$ cat config.mk
export PLATFORM = ihp-sg13g2
export DESIGN_NAME = mips_multicycle_controller
export DESIGN_NICKNAME = d
export VERILOG_FILES = /design/src/rtl/mips_multicycle_controller.sv
export SDC_FILE = /design/constraint.sdc
export NUM_CORES = 1
export LEC_CHECK = 0
export ABC_AREA = 1
export BUFFER_PORTS_ARGS = -buffer_cell sg13g2_buf_4
export CORE_UTILIZATION = 25
export CTS_CLUSTER_DIAMETER = 50
export CTS_CLUSTER_SIZE = 5
export DETAILED_ROUTE_END_ITERATION = 10
export PLACE_DENSITY = 0.46
export SLEW_MARGIN = 20
export SYNTH_ARGS = -nofsm -noshare
export SYNTH_HDL_FRONTEND = slang
export SYNTH_SLANG_ARGS = --single-unit
$ cat constraint.sdc
create_clock -name CLK -period 1.25 [get_ports CLK]
set_clock_uncertainty 0.15 [all_clocks]
set_input_delay 0.0625 -clock CLK [delete_from_list [all_inputs] [get_ports CLK]]
set_output_delay 0.0625 -clock CLK [all_outputs]
set_load 0.01 [all_outputs]
$ cat src/rtl/mips_multicycle_controller.sv
// Main control FSM of the multi-cycle MIPS core.
// Sequences fetch/decode/execute/memory/writeback for one instruction at a time.
module mips_multicycle_controller #(
  parameter logic [1:0] EXC_VECTOR_SEL = 2'b11
) (
  input  logic       CLK,
  input  logic       RST,
  input  logic [5:0] Opcode,
  input  logic [5:0] Funct,
  input  logic       ZF,
  input  logic       OF,
  input  logic       BF,
  output logic [3:0] ALU_Cntrl,
  output logic       ALUSrcA,
  output logic [1:0] ALUSrcB,
  output logic       IorD,
  output logic       MemWrite,
  output logic       IRWrite,
  output logic       RegDst,
  output logic       MemtoReg,
  output logic       RegWrite,
  output logic [1:0] PCSrc,
  output logic       PC_En,
  output logic       Exception,
  output logic [3:0] State
);

  typedef enum logic [3:0] {
    S_FETCH   = 4'd0,
    S_DECODE  = 4'd1,
    S_MEM_ADR = 4'd2,
    S_MEM_RD  = 4'd3,
    S_MEM_WB  = 4'd4,
    S_MEM_WR  = 4'd5,
    S_EXECUTE = 4'd6,
    S_ALU_WB  = 4'd7,
    S_BRANCH  = 4'd8,
    S_ADDI_EX = 4'd9,
    S_ADDI_WB = 4'd10,
    S_JUMP    = 4'd11,
    S_EXCEPT  = 4'd12
  } state_t;

  localparam logic [5:0] OP_RTYPE = 6'b000000;
  localparam logic [5:0] OP_J     = 6'b000010;
  localparam logic [5:0] OP_BEQ   = 6'b000100;
  localparam logic [5:0] OP_BNE   = 6'b000101;
  localparam logic [5:0] OP_ADDI  = 6'b001000;
  localparam logic [5:0] OP_LW    = 6'b100011;
  localparam logic [5:0] OP_SW    = 6'b101011;

  localparam logic [3:0] ALU_ADD = 4'b0010;
  localparam logic [3:0] ALU_SUB = 4'b0110;

  state_t state_q, state_d;

  function automatic logic [3:0] alu_sel(input logic [5:0] f);
    case (f)
      6'b100000, 6'b100001: alu_sel = 4'b0010;
      6'b100010, 6'b100011: alu_sel = 4'b0110;
      6'b100100: alu_sel = 4'b0000;
      6'b100101: alu_sel = 4'b0001;
      6'b100110: alu_sel = 4'b0011;
      6'b100111: alu_sel = 4'b0100;
      6'b101010: alu_sel = 4'b0111;
      6'b101011: alu_sel = 4'b0101;
      6'b000000: alu_sel = 4'b1000;
      6'b000010: alu_sel = 4'b1010;
      6'b000011: alu_sel = 4'b1100;
      6'b000100: alu_sel = 4'b1001;
      6'b000110: alu_sel = 4'b1011;
      6'b000111: alu_sel = 4'b1101;
      default:   alu_sel = 4'b1111;
    endcase
  endfunction

  logic signed_trap;
  assign signed_trap = OF & ((Funct == 6'b100000) | (Funct == 6'b100010));

  always_ff @(posedge CLK) begin
    if (!RST) state_q <= S_FETCH;
    else      state_q <= state_d;
  end

  always_comb begin
    state_d   = S_FETCH;
    ALU_Cntrl = ALU_ADD;
    ALUSrcA   = 1'b0;
    ALUSrcB   = 2'b00;
    IorD      = 1'b0;
    MemWrite  = 1'b0;
    IRWrite   = 1'b0;
    RegDst    = 1'b0;
    MemtoReg  = 1'b0;
    RegWrite  = 1'b0;
    PCSrc     = 2'b00;
    PC_En     = 1'b0;
    Exception = 1'b0;
    unique case (state_q)
      S_FETCH: begin
        IRWrite = 1'b1;
        ALUSrcB = 2'b01;
        PC_En   = 1'b1;
        state_d = S_DECODE;
      end
      S_DECODE: begin
        ALUSrcB = 2'b11;
        case (Opcode)
          OP_LW, OP_SW:   state_d = S_MEM_ADR;
          OP_RTYPE:       state_d = S_EXECUTE;
          OP_BEQ, OP_BNE: state_d = S_BRANCH;
          OP_ADDI:        state_d = S_ADDI_EX;
          OP_J:           state_d = S_JUMP;
          default:        state_d = S_EXCEPT;
        endcase
      end
      S_MEM_ADR: begin
        ALUSrcA = 1'b1;
        ALUSrcB = 2'b10;
        state_d = (Opcode == OP_SW) ? S_MEM_WR : S_MEM_RD;
      end
      S_MEM_RD: begin
        IorD    = 1'b1;
        state_d = S_MEM_WB;
      end
      S_MEM_WB: begin
        RegWrite = 1'b1;
        MemtoReg = 1'b1;
      end
      S_MEM_WR: begin
        IorD     = 1'b1;
        MemWrite = 1'b1;
      end
      S_EXECUTE: begin
        ALUSrcA   = 1'b1;
        ALU_Cntrl = alu_sel(Funct);
        state_d   = (BF | signed_trap) ? S_EXCEPT : S_ALU_WB;
      end
      S_ALU_WB: begin
        RegWrite = 1'b1;
        RegDst   = 1'b1;
      end
      S_BRANCH: begin
        ALUSrcA   = 1'b1;
        ALU_Cntrl = ALU_SUB;
        PCSrc     = 2'b01;
        PC_En     = ((Opcode == OP_BEQ) & ZF) | ((Opcode == OP_BNE) & ~ZF);
      end
      S_ADDI_EX: begin
        ALUSrcA = 1'b1;
        ALUSrcB = 2'b10;
        state_d = OF ? S_EXCEPT : S_ADDI_WB;
      end
      S_ADDI_WB: RegWrite = 1'b1;
      S_JUMP: begin
        PCSrc = 2'b10;
        PC_En = 1'b1;
      end
      S_EXCEPT: begin
        Exception = 1'b1;
        PCSrc     = EXC_VECTOR_SEL;
        PC_En     = 1'b1;
      end
      default: state_d = S_FETCH;
    endcase
    // No strobe may escape while reset is held, even before the first edge.
    if (!RST) begin
      ALU_Cntrl = ALU_ADD;
      ALUSrcA   = 1'b0;
      ALUSrcB   = 2'b00;
      IorD      = 1'b0;
      MemWrite  = 1'b0;
      IRWrite   = 1'b0;
      RegDst    = 1'b0;
      MemtoReg  = 1'b0;
      RegWrite  = 1'b0;
      PCSrc     = 2'b00;
      PC_En     = 1'b0;
      Exception = 1'b0;
    end
  end

  assign State = RST ? state_q : 4'd0;

endmodule

Word-level counts from Yosys, hierarchy flattened

Memory sizes are Yosys's and may differ from the RTL's.
Cells that the tools add are included.

Register bits after elaboration: 4
Bits in read-only memories: 256
Input bits: 17
Output and inout bits: 21
Logic and storage cells: 68
Memories kept: 1

Memory list:

| memory           | depth | width | read ports | clocked after memory_dff | wr ports | line | source |
|---|---|---|---|---|---|---|---|
| (name not given) | 64    | 4     | 1          | 0                        | 0        | 58   | `case (f)` |

Eq/ne operators: 20
Multiplexer cells: 30
Bitwise operators: 7
Reduce and logical (&&, ||, !) cells: 9

Operators by type and width:

| operator             | count |
|---|---|
| $eq A6 B6 Y1 const B | 4 |
| $pmux W4 S6          | 1 |
| $eq A4 B4 Y1 const B | 5 |
| $pmux W4 S5          | 1 |
| $mux W1              | 17 |
| $eq A4 B3 Y1 const B | 4 |
| $eq A6 B3 Y1 const B | 2 |
| $mux W4              | 3 |
| $pmux W2 S3          | 2 |
| $eq A4 B2 Y1 const B | 2 |
| $pmux W4 S2          | 1 |
| $reduce_or A2 Y1     | 4 |
| $eq A6 B2 Y1 const B | 1 |
| $eq A6 B4 Y1 const B | 1 |
| $logic_not A6 Y1     | 1 |
| $mux W3              | 2 |
| $reduce_or A3 Y1     | 2 |
| $eq A4 B1 Y1 const B | 1 |
| $logic_not A4 Y1     | 1 |
| $mux W2              | 2 |
| $reduce_or A4 Y1     | 1 |
| $and A1 B1 Y1        | 3 |
| $or A1 B1 Y1         | 3 |
| $pmux W1 S2          | 1 |
| $not A1 Y1           | 1 |

Longest topological paths before layout

Gate-level depths: netlist of run 1.

Word-level depth: 6
Gate-level depth with buffers: 8
Mapped depth without buffers: 8

Worst setup path after synthesis of run 1

No wires, ideal clock.

Path type: flip-flop to flip-flop
Start point: register state_q[0]
End point: register state_q[2]
Library setup time: 123 ps
Data arrival time: 676 ps
Data required time: 977 ps
Setup slack: 301 ps
Cell stages (with the launch flop): 8
Buffers on the path: 0
Cell sequence: dfrbpq_1 inv_4 nor2_2 inv_1 nor2_2 and2_1 nand3_1 a21oi_1

Word-level cells in the longest chain between the ends: 2
Elaborated cells between the ends (all ways): 7
Classes of those cells: 5 x eq/ne; 1 x mux; 1 x reduce/logical

RTL lines:

| element                                    | line | source |
|---|---|---|
| start: declaration                         | 55   | `state_t state_q, state_d;` |
| start signal: assignment                   | 82   | `else state_q <= state_d;` |
| $eq A4 B4 Y1, or another cell as far along | 99   | `unique case (state_q)` |
| $pmux W4 S6 *                              | 99   |  |

Every way passes the cells marked *; elsewhere a longest branch is shown, timed or not.
A chain may end at the register's enable or synchronous reset.

Worst setup path after layout of run 1

Start point: register state_q[0]
End point: output ALUSrcA

Word-level cells in the longest chain between the ends: 4
Elaborated cells between the ends (all ways): 7
Classes of those cells: 4 x eq/ne; 2 x mux; 1 x reduce/logical

RTL lines:

| element                                    | line | source |
|---|---|---|
| $eq A4 B3 Y1, or another cell as far along | 99   |  |
| $reduce_or A4 Y1 (no source line) *        | -    |  |
| $mux W1 *                                  | 99   |  |
| $mux W1 *                                  | 167  | `if (!RST) begin` |
| end: declaration                           | 14   | `output logic ALUSrcA,` |

Marked as above.

==> results of run 1 <==
[kinds of logic after synthesis]
kind of cell              count (synthesis)  share of synthesized area
buffers and inverters                    32                      0.142
xor gates and xnor gates                  1                     0.0114
AOI/OAI and AO/OA                        16                      0.119
other                                     1                    0.00569
DFF                                       4                      0.154
and+or+nand+nor                          87                      0.568
[what timing repair did]
item                                   4_1_cts  5_1_grt
pin swaps                                    0        1
hold buffers                                 1        0
gates cloned                                 0        0
gates resized for setup                      1       11
setup endpoints to repair                    2        9
endpoints found under the hold margin        3        0
[per-stage QoR]
| step | setup WS (ps) | total power, uW | instances | cell area [um^2] | util |
|---|---|---|---|---|---|
| 3_5_place_dp | 133 | 718 | 181 | 1830 | 0.380 |
| 3_3_place_gp | 105 | 723 | 181 | 1830 | 0.380 |
| 5_1_grt | 8.27 | 939 | 185 | 1930 | 0.399 |
| 4_1_cts | 9.16 | 848 | 185 | 1900 | 0.393 |
| 2_1_floorplan | 301 | 512 | 144 | 1300 | - |
| 6_report | 98.3 | 857 | 185 | 1930 | 0.399 |
[layout make-up]
| type | instances | area, um^2 | share of cell area |
|---|---|---|---|
| multi-input cells | 104 | 916 | 0.475 |
| repair buffers | 38 | 553 | 0.287 |
| flip-flops and latches | 4 | 203 | 0.105 |
| inverters | 32 | 183 | 0.0950 |
| clock buffers | 3 | 43.5 | 0.0226 |
| tie cells | 4 | 29.0 | 0.0151 |
[power by group through the flow]
stage          Sequential, uW  Clock, uW  Combinational, uW
6_report                  266        121                470
5_1_grt                   271        135                533
4_1_cts                   257        125                466
3_5_place_dp              258          0                460
3_3_place_gp              257          0                466
2_1_floorplan             248          0                264
[cells in the mapped netlist]
master           count  area share
sg13g2_a21oi_1      10       0.071
sg13g2_a221oi_1      1       0.011
sg13g2_a22oi_1       1      0.0085
sg13g2_and2_1        1      0.0071
sg13g2_dfrbpq_1      4        0.15
sg13g2_inv_1        30        0.13
sg13g2_inv_2         1      0.0057
sg13g2_inv_4         1      0.0085
sg13g2_nand2_1      24        0.14
sg13g2_nand2_2       3       0.026
sg13g2_nand2b_1      5       0.036
sg13g2_nand3_1      10       0.071
sg13g2_nand3b_1      1       0.010
sg13g2_nor2_1       24        0.14
sg13g2_nor2_2        7       0.060
sg13g2_nor2b_1       7       0.050
sg13g2_nor3_1        5       0.036
sg13g2_o21ai_1       4       0.028
sg13g2_tiehi         1      0.0057
sg13g2_xor2_1        1       0.011
[worst max path at each step]
| stage | startpoint | to | slack (ps) | depth (start not counted) |
|---|---|---|---|---|
| 2_1_floorplan | state_q[1] | PC_En | 300 | 6 |
| 5_1_grt | state_q[0] | ALUSrcB[1] | 8 | 7 |
| 6_report | state_q[0] | ALUSrcA | 100 | 7 |
| 3_3_place_gp | state_q[2] | ALU_Cntrl[0] | 110 | 7 |
| 3_5_place_dp | state_q[2] | ALU_Cntrl[0] | 130 | 7 |
| 4_1_cts | state_q[2] | ALU_Cntrl[0] | 9 | 7 |
[worst max-delay path: stages, from the launching register on]
cell,delay [ps]
sg13g2_dfrbpq_2,230
sg13g2_inv_4,40
sg13g2_nor2_2,40
sg13g2_inv_1,70
sg13g2_nor2_2,100
sg13g2_nor2_2,70
sg13g2_o21ai_1,110
sg13g2_buf_4,120
[per-layer routing]
metal   routed length (um)  global-route usage  vias up
Metal5                   0                   0        -
Metal4                   4                   0        0
Metal3                1670              0.0778        4
Metal2                1990               0.115      405
Metal1                   -                   -      514
==> run_summary.xml, run 1 <==
<?xml version="1.0" encoding="UTF-8"?>
<metrics>
  <group name="detailed_routing">
    <metric name="via_per_inst" unit="">4.99</metric>
    <metric name="drc" unit="">0</metric>
    <metric name="via_count" unit="">923</metric>
    <metric name="detailedRoute.firstIterationViolations" unit="">32</metric>
    <metric name="routed_wire_length_per_instance" unit="um">19.8</metric>
    <metric name="drt.antenna.violating_nets" unit="">0</metric>
    <metric name="postRouteWirelength" unit="um">3670</metric>
    <metric name="drtPass1Iterations" unit="">4</metric>
  </group>
  <group name="global_route">
    <metric name="grt_start_max_net_pins" unit="">7</metric>
    <metric name="first_global_vias" unit="">987</metric>
    <metric name="number_of_antenna_violations_at_the_first_check_in_global_routing" unit="">0</metric>
    <metric name="grt_use_total" unit="">0.0471</metric>
    <metric name="grt_overflow_total" unit="">0</metric>
    <metric name="wire_length_of_the_first_global_routing_pass" unit="um">5890</metric>
  </group>
  <group name="synthesis">
    <metric name="synth.lib_cells_used.distinct" unit="">20</metric>
    <metric name="synth-warning-count" unit="">1</metric>
    <metric name="syn-instance-count" unit="">141</metric>
    <metric name="yosysSeqAreaShare" unit="">0.154</metric>
    <metric name="post_synth_instance_area" unit="um^2">1280</metric>
    <metric name="synth_seq_cells" unit="">4</metric>
    <metric name="postSynthAreaPerCell" unit="um^2">9.05</metric>
  </group>
  <group name="clock_network">
    <metric name="cts_tree" unit="">done</metric>
    <metric name="insertion_delay" unit="ps">150</metric>
    <metric name="root_driver" unit="">sg13g2_buf_4</metric>
    <metric name="clkTransAtPathRegs" unit="ps">30</metric>
    <metric name="cts_made_buffers" unit="">3</metric>
    <metric name="post-cts-setup-buffers" unit="">0</metric>
    <metric name="cts.htree.levels" unit="">1</metric>
    <metric name="numClockSinks" unit="">4</metric>
    <metric name="clockBufferDepth" unit="">2</metric>
  </group>
  <group name="power_and_ir_drop">
    <metric name="power.sequential.fraction" unit="">0.310</metric>
    <metric name="p_per_cell_area" unit="nW/um^2">444</metric>
    <metric name="power.clock.fraction" unit="">0.142</metric>
    <metric name="irDropWorstVdd" unit="mV">6.35</metric>
    <metric name="power.switching" unit="uW">310</metric>
    <metric name="swShare" unit="">0.361</metric>
    <metric name="power.static_leakage" unit="uW">0.190</metric>
    <metric name="internal_power" unit="uW">547</metric>
    <metric name="power.share.combinational" unit="">0.549</metric>
  </group>
  <group name="timing">
    <metric name="slew_headroom" unit="">0.936</metric>
    <metric name="final.setup.tns" unit="ps">0</metric>
    <metric name="hold_viol_final" unit="">0</metric>
    <metric name="number_of_max_fanout_violations_in_the_final_report" unit="">0</metric>
    <metric name="rsz0062_at_grt" unit="">false</metric>
    <metric name="timing_worst_slew_pin_value" unit="ps">161</metric>
    <metric name="timing.hold.ws" unit="ps">85.2</metric>
    <metric name="drv_slew" unit="">0</metric>
    <metric name="layout_min_cycle_time" unit="ps">1150</metric>
    <metric name="finalSetupViolations" unit="">0</metric>
    <metric name="fraction_of_the_cycle_the_final_worst_path_needs" unit="">0.921</metric>
    <metric name="fmax" unit="GHz">0.868</metric>
  </group>
  <group name="outcome">
    <metric name="result_of_the_run" unit="">completed</metric>
  </group>
  <group name="flow_run">
    <metric name="drv.max_cap_violation_count" unit="">0</metric>
  </group>
  <group name="setup_path">
    <metric name="critical_path_class" unit="">flop to primary output</metric>
    <metric name="setup.worst_path.start_class" unit="">flop</metric>
    <metric name="register_to_register_path_setup_slack" unit="ps">200</metric>
    <metric name="cp-end-kind" unit="">primary output</metric>
    <metric name="rr_endpoint" unit="">state_q[1]</metric>
    <metric name="worst_r2r_path_depth" unit="">7</metric>
    <metric name="timing.critical_path.arrival" unit="ps">940</metric>
    <metric name="critical_path_required" unit="ps">1040</metric>
    <metric name="critical_path.max_fanout" unit="">5</metric>
    <metric name="r2r-start" unit="">state_q[0]</metric>
  </group>
  <group name="final_layout">
    <metric name="commonest_non_fill_non_tap_cell_in_the_layout" unit="">sg13g2_buf_4</metric>
    <metric name="layout-drive-gt1-share" unit="">0.346</metric>
    <metric name="final_cell_mix" unit="">sg13g2_buf_4 (40), sg13g2_inv_1 (29), sg13g2_nand2_1 (22)</metric>
    <metric name="num_antenna_cells" unit="">0</metric>
    <metric name="largest_register_ffs" unit="">4</metric>
    <metric name="top_regs" unit="">state_q x4</metric>
    <metric name="top_register" unit="">state_q</metric>
    <metric name="area_growth_syn_to_layout" unit="%">51.2</metric>
    <metric name="nNetsFinal" unit="">204</metric>
    <metric name="fillerInstances" unit="">343</metric>
  </group>
  <group name="floorplan">
    <metric name="pin_count" unit="">38</metric>
    <metric name="die-area" unit="um^2">11300</metric>
    <metric name="die_span_in_y" unit="um">106</metric>
    <metric name="chipWidth" unit="um">106</metric>
    <metric name="starting_utilization_of_the_core_area" unit="">0.264</metric>
    <metric name="floorplan.rows" unit="">18</metric>
    <metric name="tap_cells" unit="">0</metric>
    <metric name="placeableCoreArea" unit="um^2">4830</metric>
  </group>
  <group name="place">
    <metric name="port_buffer_cells" unit="">37</metric>
    <metric name="routabilityCongestion" unit="">0.474</metric>
    <metric name="hpwl_dp" unit="um">3250</metric>
  </group>
  <group name="min_path">
    <metric name="holdPathStages" unit="">4</metric>
    <metric name="min_to" unit="">state_q[1]</metric>
    <metric name="holdCritPathClass" unit="">input port to flop</metric>
    <metric name="hold_start" unit="">RST</metric>
  </group>
</metrics>
No activity file was read; power rests on OpenSTA's default activity.
==> run 2, diff against run 1 <==
Settings changed: MAX_ROUTING_LAYER set to Metal4.
==> run 2 against run 1 <==
Utilization is the same. Sequential share of layout area did not move. Cell count unchanged. Setup slack lost 1.2 ps. Clock-buffer cell count stayed put. Die area stayed put. Sequential power about the same. Worst hold slack lost 1.5 ps. Critical path type unchanged. Highest routed layer unchanged.
==> run_summary.xml, run 2 (synthesized netlist as in run 1, its figures left out) <==
<?xml version="1.0" encoding="UTF-8"?>
<metrics>
  <group name="setup_path">
    <metric name="critPathMaxStageDelay" unit="ps">230</metric>
    <metric name="worst_r2r_path_depth" unit="">7</metric>
    <metric name="register_to_register_path_setup_slack" unit="ps">200</metric>
    <metric name="dominant_cell_type_by_count_on_the_critical_path" unit="">sg13g2_nor2_2</metric>
    <metric name="critical-path-slowest-cell" unit="">sg13g2_dfrbpq_2</metric>
    <metric name="critical_path_required" unit="ps">1040</metric>
    <metric name="cp-endpoint" unit="">ALUSrcA</metric>
    <metric name="timing.critical_path.arrival" unit="ps">940</metric>
    <metric name="critPathTopFamily" unit="">flip-flops</metric>
    <metric name="crit_start" unit="">state_q[0]</metric>
    <metric name="critical_path_class" unit="">flop to primary output</metric>
    <metric name="critical_path.max_fanout" unit="">5</metric>
    <metric name="r2r-start" unit="">state_q[0]</metric>
    <metric name="crit_buf_inv" unit="">3</metric>
    <metric name="timing.critical_path.cells" unit="">inv_4 -&gt; nor2_2 -&gt; inv_1 -&gt; nor2_2 -&gt; nor2_2 -&gt; o21ai_1 -&gt; buf_4</metric>
    <metric name="cp-end-kind" unit="">primary output</metric>
    <metric name="rr_endpoint" unit="">state_q[1]</metric>
    <metric name="worstSetupPathDepth" unit="">7</metric>
    <metric name="setup.worst_path.start_class" unit="">flop</metric>
  </group>
  <group name="timing">
    <metric name="drv_slew" unit="">0</metric>
    <metric name="number_of_max_fanout_violations_in_the_final_report" unit="">0</metric>
    <metric name="fmax" unit="GHz">0.867</metric>
    <metric name="setup_slack_of_the_critical_path_after_layout" unit="ps">97.1</metric>
    <metric name="timing_worst_slew_pin_value" unit="ps">161</metric>
    <metric name="layout_min_cycle_time" unit="ps">1150</metric>
    <metric name="finalSetupViolations" unit="">0</metric>
    <metric name="slew_headroom" unit="">0.936</metric>
    <metric name="fraction_of_the_cycle_the_final_worst_path_needs" unit="">0.922</metric>
    <metric name="final.setup.tns" unit="ps">0</metric>
    <metric name="hold_viol_final" unit="">0</metric>
    <metric name="rsz0062_at_grt" unit="">false</metric>
  </group>
  <group name="clock_network">
    <metric name="clockBufferDepth" unit="">2</metric>
    <metric name="root_driver" unit="">sg13g2_buf_4</metric>
    <metric name="cts_tree" unit="">done</metric>
    <metric name="numClockSinks" unit="">4</metric>
    <metric name="cts.htree.levels" unit="">1</metric>
    <metric name="insertion_delay" unit="ps">150</metric>
    <metric name="clkTransAtPathRegs" unit="ps">30</metric>
    <metric name="cts_made_buffers" unit="">3</metric>
  </group>
  <group name="detailed_routing">
    <metric name="routed_wire_length_per_instance" unit="um">19.9</metric>
    <metric name="drc" unit="">0</metric>
    <metric name="detailedRoute.firstIterationViolations" unit="">40</metric>
    <metric name="via_count" unit="">927</metric>
    <metric name="drt.antenna.violating_nets" unit="">0</metric>
    <metric name="postRouteWirelength" unit="um">3680</metric>
    <metric name="via_per_inst" unit="">5.01</metric>
    <metric name="drtPass1Iterations" unit="">4</metric>
  </group>
  <group name="final_layout">
    <metric name="num_antenna_cells" unit="">0</metric>
    <metric name="commonest_non_fill_non_tap_cell_in_the_layout" unit="">sg13g2_buf_4</metric>
    <metric name="top_register" unit="">state_q</metric>
    <metric name="final_cell_mix" unit="">sg13g2_buf_4 (40), sg13g2_inv_1 (29), sg13g2_nand2_1 (22)</metric>
    <metric name="top_regs" unit="">state_q x4</metric>
    <metric name="area_growth_syn_to_layout" unit="%">51.2</metric>
    <metric name="fillerInstances" unit="">343</metric>
    <metric name="largest_register_ffs" unit="">4</metric>
    <metric name="layout-drive-gt1-share" unit="">0.346</metric>
    <metric name="nNetsFinal" unit="">204</metric>
  </group>
  <group name="flow_run">
    <metric name="drv.max_cap_violation_count" unit="">0</metric>
  </group>
  <group name="floorplan">
    <metric name="floorplan.rows" unit="">18</metric>
    <metric name="placeableCoreArea" unit="um^2">4830</metric>
    <metric name="pin_count" unit="">38</metric>
    <metric name="die-area" unit="um^2">11300</metric>
    <metric name="die_span_in_y" unit="um">106</metric>
    <metric name="starting_utilization_of_the_core_area" unit="">0.264</metric>
    <metric name="chipWidth" unit="um">106</metric>
    <metric name="tap_cells" unit="">0</metric>
  </group>
  <group name="power_and_ir_drop">
    <metric name="power.static_leakage" unit="uW">0.190</metric>
    <metric name="p_per_cell_area" unit="nW/um^2">445</metric>
    <metric name="irDropWorstVdd" unit="mV">6.38</metric>
    <metric name="total_power" unit="uW">858</metric>
  </group>
  <group name="min_path">
    <metric name="holdCritPathClass" unit="">input port to flop</metric>
  </group>
  <group name="global_route">
    <metric name="number_of_antenna_violations_at_the_first_check_in_global_routing" unit="">0</metric>
    <metric name="grt_start_max_net_pins" unit="">7</metric>
    <metric name="wire_length_of_the_first_global_routing_pass" unit="um">5930</metric>
    <metric name="grt_use_total" unit="">0.0660</metric>
    <metric name="grt_overflow_total" unit="">0</metric>
    <metric name="first_global_vias" unit="">993</metric>
  </group>
  <group name="place">
    <metric name="worst_slack_at_placement" unit="ps">133</metric>
    <metric name="routabilityCongestion" unit="">0.590</metric>
    <metric name="port_buffer_cells" unit="">37</metric>
    <metric name="hpwl_dp" unit="um">3250</metric>
  </group>
  <group name="outcome">
    <metric name="result_of_the_run" unit="">completed</metric>
  </group>
</metrics>
==> run 2: cell counts in the layout (fill, tap and decap cells not counted) <==
No cell type changed its count.
==> run 2: how the worst min path moves through the flow <==
stage / cells past startpoint / startpoint / slack, ps / to
2_1_floorplan: 2 / RST / 4 / state_q[2]
3_3_place_gp: 3 / RST / 110 / state_q[2]
3_5_place_dp: 3 / RST / 110 / state_q[2]
4_1_cts: 4 / RST / 80 / state_q[1]
5_1_grt: 5 / OF / 110 / state_q[2]
6_report: 4 / RST / 80 / state_q[1]
==> run 2: layout make-up <==
cell class / instances / area, um^2 / area share
Multi-Input combinational cell: 104 / 916 / 0.475
Timing Repair Buffer: 38 / 553 / 0.287
Sequential cell: 4 / 203 / 0.105
Inverter: 32 / 183 / 0.0950
Clock buffer: 3 / 43.5 / 0.0226
Tie cell: 4 / 29.0 / 0.0151
==> run 2: repair_timing <==
action	in CTS	in global routing
setup endpoints to repair	2	9
resized for setup	1	11
pin swaps	0	1
cloned	0	0
endpoints found under the hold margin	3	0
setup buffers	0	0
hold buffers	1	0
==> run 2: where the power goes <==
part / internal [uW] / switching [uW]
Sequential: 228 / 37.8
Combinational: 232 / 238
Clock: 87.0 / 35.0
==> run 2: metrics by stage <==
step	util	hold slack (ps)	area, um^2	cells
floorplan	-	4.08	1300	144
global placement	0.380	109	1830	181
detailed placement	0.380	108	1830	181
CTS	0.393	82.1	1900	185
global route	0.399	111	1930	185
finish	0.399	83.7	1930	185
==> run 2: layer usage <==
metal   wire, um  vias up  GRT usage
Metal5         0        -          -
Metal2      1980      410      0.116
Metal1         -      514          -
Metal4        13        0          0
Metal3      1680        3     0.0778
==> run 2: worst min-delay path: cells and delay by family <==
| kind | cells | cell delay, ps |
|---|---|---|
| and+or+nand+nor | 1 | 70 |
| buffers and inverters | 2 | 160 |
| AOI/OAI and AO/OA | 1 | 50 |
==> run 3, diff against run 2 <==
Settings changed: CORE_AREA set to 18 18 81 84, CORE_UTILIZATION 25 to unset, DIE_AREA set to 0 0 99 102, PLACE_DENSITY 0.46 to 0.57.
==> run 3 against run 2 <==
Non-clock buffer count grew 2. Largest cell class unchanged. Register-to-register slack about the same. Highest routed layer unchanged. Critical path type unchanged. Sequential power barely moved.
==> run_summary.xml, run 3 (synthesized netlist as in run 1, its figures left out) <==
<?xml version="1.0" encoding="UTF-8"?>
<metrics>
  <group name="setup_path">
    <metric name="cp-end-kind" unit="">primary output</metric>
    <metric name="critical_path.max_fanout" unit="">5</metric>
    <metric name="register_to_register_path_setup_slack" unit="ps">190</metric>
    <metric name="critical_path_required" unit="ps">1040</metric>
    <metric name="setup.worst_path.start_class" unit="">flop</metric>
    <metric name="critical_path_class" unit="">flop to primary output</metric>
    <metric name="timing.critical_path.arrival" unit="ps">960</metric>
  </group>
  <group name="clock_network">
    <metric name="insertion_delay" unit="ps">140</metric>
    <metric name="cts_tree" unit="">done</metric>
    <metric name="numClockSinks" unit="">4</metric>
    <metric name="root_driver" unit="">sg13g2_buf_2</metric>
    <metric name="cts_made_buffers" unit="">3</metric>
    <metric name="cts.htree.levels" unit="">1</metric>
    <metric name="clockBufferDepth" unit="">2</metric>
    <metric name="clkTransAtPathRegs" unit="ps">30</metric>
  </group>
  <group name="final_layout">
    <metric name="commonest_non_fill_non_tap_cell_in_the_layout" unit="">sg13g2_buf_4</metric>
    <metric name="top_regs" unit="">state_q x4</metric>
    <metric name="nNetsFinal" unit="">206</metric>
    <metric name="final_cell_mix" unit="">sg13g2_buf_4 (37), sg13g2_inv_1 (29), sg13g2_nand2_1 (23)</metric>
    <metric name="layout-drive-gt1-share" unit="">0.332</metric>
    <metric name="multi_input_comb_area" unit="um^2">909</metric>
    <metric name="fillerInstances" unit="">268</metric>
    <metric name="largest_register_ffs" unit="">4</metric>
    <metric name="num_antenna_cells" unit="">0</metric>
    <metric name="area.sequential" unit="um^2">203</metric>
    <metric name="area_growth_syn_to_layout" unit="%">50.5</metric>
    <metric name="top_register" unit="">state_q</metric>
  </group>
  <group name="detailed_routing">
    <metric name="drt.antenna.violating_nets" unit="">0</metric>
    <metric name="drc" unit="">0</metric>
    <metric name="routed_wire_length_per_instance" unit="um">18.6</metric>
    <metric name="drtPass1Iterations" unit="">4</metric>
    <metric name="detailedRoute.firstIterationViolations" unit="">47</metric>
    <metric name="via_count" unit="">942</metric>
    <metric name="postRouteWirelength" unit="um">3480</metric>
    <metric name="via_per_inst" unit="">5.04</metric>
  </group>
  <group name="global_route">
    <metric name="number_of_antenna_violations_at_the_first_check_in_global_routing" unit="">0</metric>
    <metric name="first_global_vias" unit="">975</metric>
    <metric name="wire_length_of_the_first_global_routing_pass" unit="um">5770</metric>
    <metric name="grt_start_max_net_pins" unit="">7</metric>
    <metric name="grt_use_total" unit="">0.0693</metric>
    <metric name="grt_overflow_total" unit="">0</metric>
  </group>
  <group name="timing">
    <metric name="rsz0062_at_grt" unit="">false</metric>
    <metric name="layout_min_cycle_time" unit="ps">1170</metric>
    <metric name="drv_slew" unit="">0</metric>
    <metric name="number_of_max_fanout_violations_in_the_final_report" unit="">0</metric>
    <metric name="fraction_of_the_cycle_the_final_worst_path_needs" unit="">0.936</metric>
    <metric name="finalSetupViolations" unit="">0</metric>
    <metric name="timing_worst_slew_pin_value" unit="ps">153</metric>
    <metric name="hold_viol_final" unit="">0</metric>
    <metric name="slew_headroom" unit="">0.939</metric>
    <metric name="final.setup.tns" unit="ps">0</metric>
    <metric name="fmax" unit="GHz">0.855</metric>
  </group>
  <group name="power_and_ir_drop">
    <metric name="irDropWorstVdd" unit="mV">6.08</metric>
    <metric name="total_power" unit="uW">819</metric>
    <metric name="power.static_leakage" unit="uW">0.141</metric>
    <metric name="p_per_cell_area" unit="nW/um^2">426</metric>
  </group>
  <group name="floorplan">
    <metric name="tap_cells" unit="">0</metric>
    <metric name="floorplan.rows" unit="">17</metric>
    <metric name="chipWidth" unit="um">99</metric>
    <metric name="die_span_in_y" unit="um">102</metric>
    <metric name="starting_utilization_of_the_core_area" unit="">0.318</metric>
    <metric name="placeableCoreArea" unit="um^2">4010</metric>
    <metric name="die-area" unit="um^2">10100</metric>
    <metric name="pin_count" unit="">38</metric>
  </group>
  <group name="outcome">
    <metric name="result_of_the_run" unit="">completed</metric>
  </group>
  <group name="place">
    <metric name="hpwl_dp" unit="um">3050</metric>
    <metric name="routabilityCongestion" unit="">0.588</metric>
    <metric name="port_buffer_cells" unit="">37</metric>
  </group>
  <group name="min_path">
    <metric name="holdCritPathClass" unit="">input port to flop</metric>
  </group>
  <group name="flow_run">
    <metric name="drv.max_cap_violation_count" unit="">0</metric>
  </group>
</metrics>
## run 3: final cells by class
class / count / area share
clock buffer: 3 / 0.0142
sequential: 4 / 0.106
tie: 4 / 0.0151
timing repair buffer: 40 / 0.296
multi-input combinational: 104 / 0.474
inverter: 32 / 0.0955
## run 3: metrics by stage
stage / setup slack (ps) / cells / hold slack (ps) / util / cell area, um^2
finish: 79.8 / 187 / 89.5 / 0.479 / 1920
global route: 1.35 / 187 / 109 / 0.479 / 1920
CTS: 24.7 / 185 / 89.2 / 0.469 / 1880
detailed placement: 133 / 181 / 98.7 / 0.457 / 1830
global placement: 118 / 181 / 103 / 0.457 / 1830
floorplan: 301 / 144 / 4.08 / - / 1300
## run 3: final timing paths
check,startpoint,endpoint,cells after the start
setup / recovery,state_q[3],ALU_Cntrl[2],8
hold / removal,OF,state_q[2],5
setup reg to reg,state_q[0],state_q[2],9
hold reg to reg,state_q[0],state_q[0],3
## run 3: layer usage
layer   global-route usage  vias to the layer above  routed length, um
Metal5                   -                        -                  0
Metal4                   0                        0                 15
Metal3              0.0795                        8               1510
Metal2               0.126                      415               1960
Metal1                   -                      519                  -
## run 3: worst max-delay path: stages (launching register included)
cell,delay [ps]
sg13g2_dfrbpq_2,210
sg13g2_nand2_1,80
sg13g2_inv_1,60
sg13g2_nand2_1,80
sg13g2_nor2b_2,80
sg13g2_buf_1,80
sg13g2_inv_1,30
sg13g2_a21oi_1,80
sg13g2_buf_4,110
## run 3: power breakdown
group          internal, uW  switching, uW  total [uW]
Sequential              228           35.0         263
Combinational           233            242         475
Clock                  46.8           34.3        81.2
Total                   507            311         819
## run 3: timing repair
item	in CTS	in global routing
hold endpoints to repair	3	0
pin swaps	0	1
setup buffers	0	2
endpoints found under the setup margin	1	9
resized for setup	1	9
hold buffers	1	0
cloned	0	0
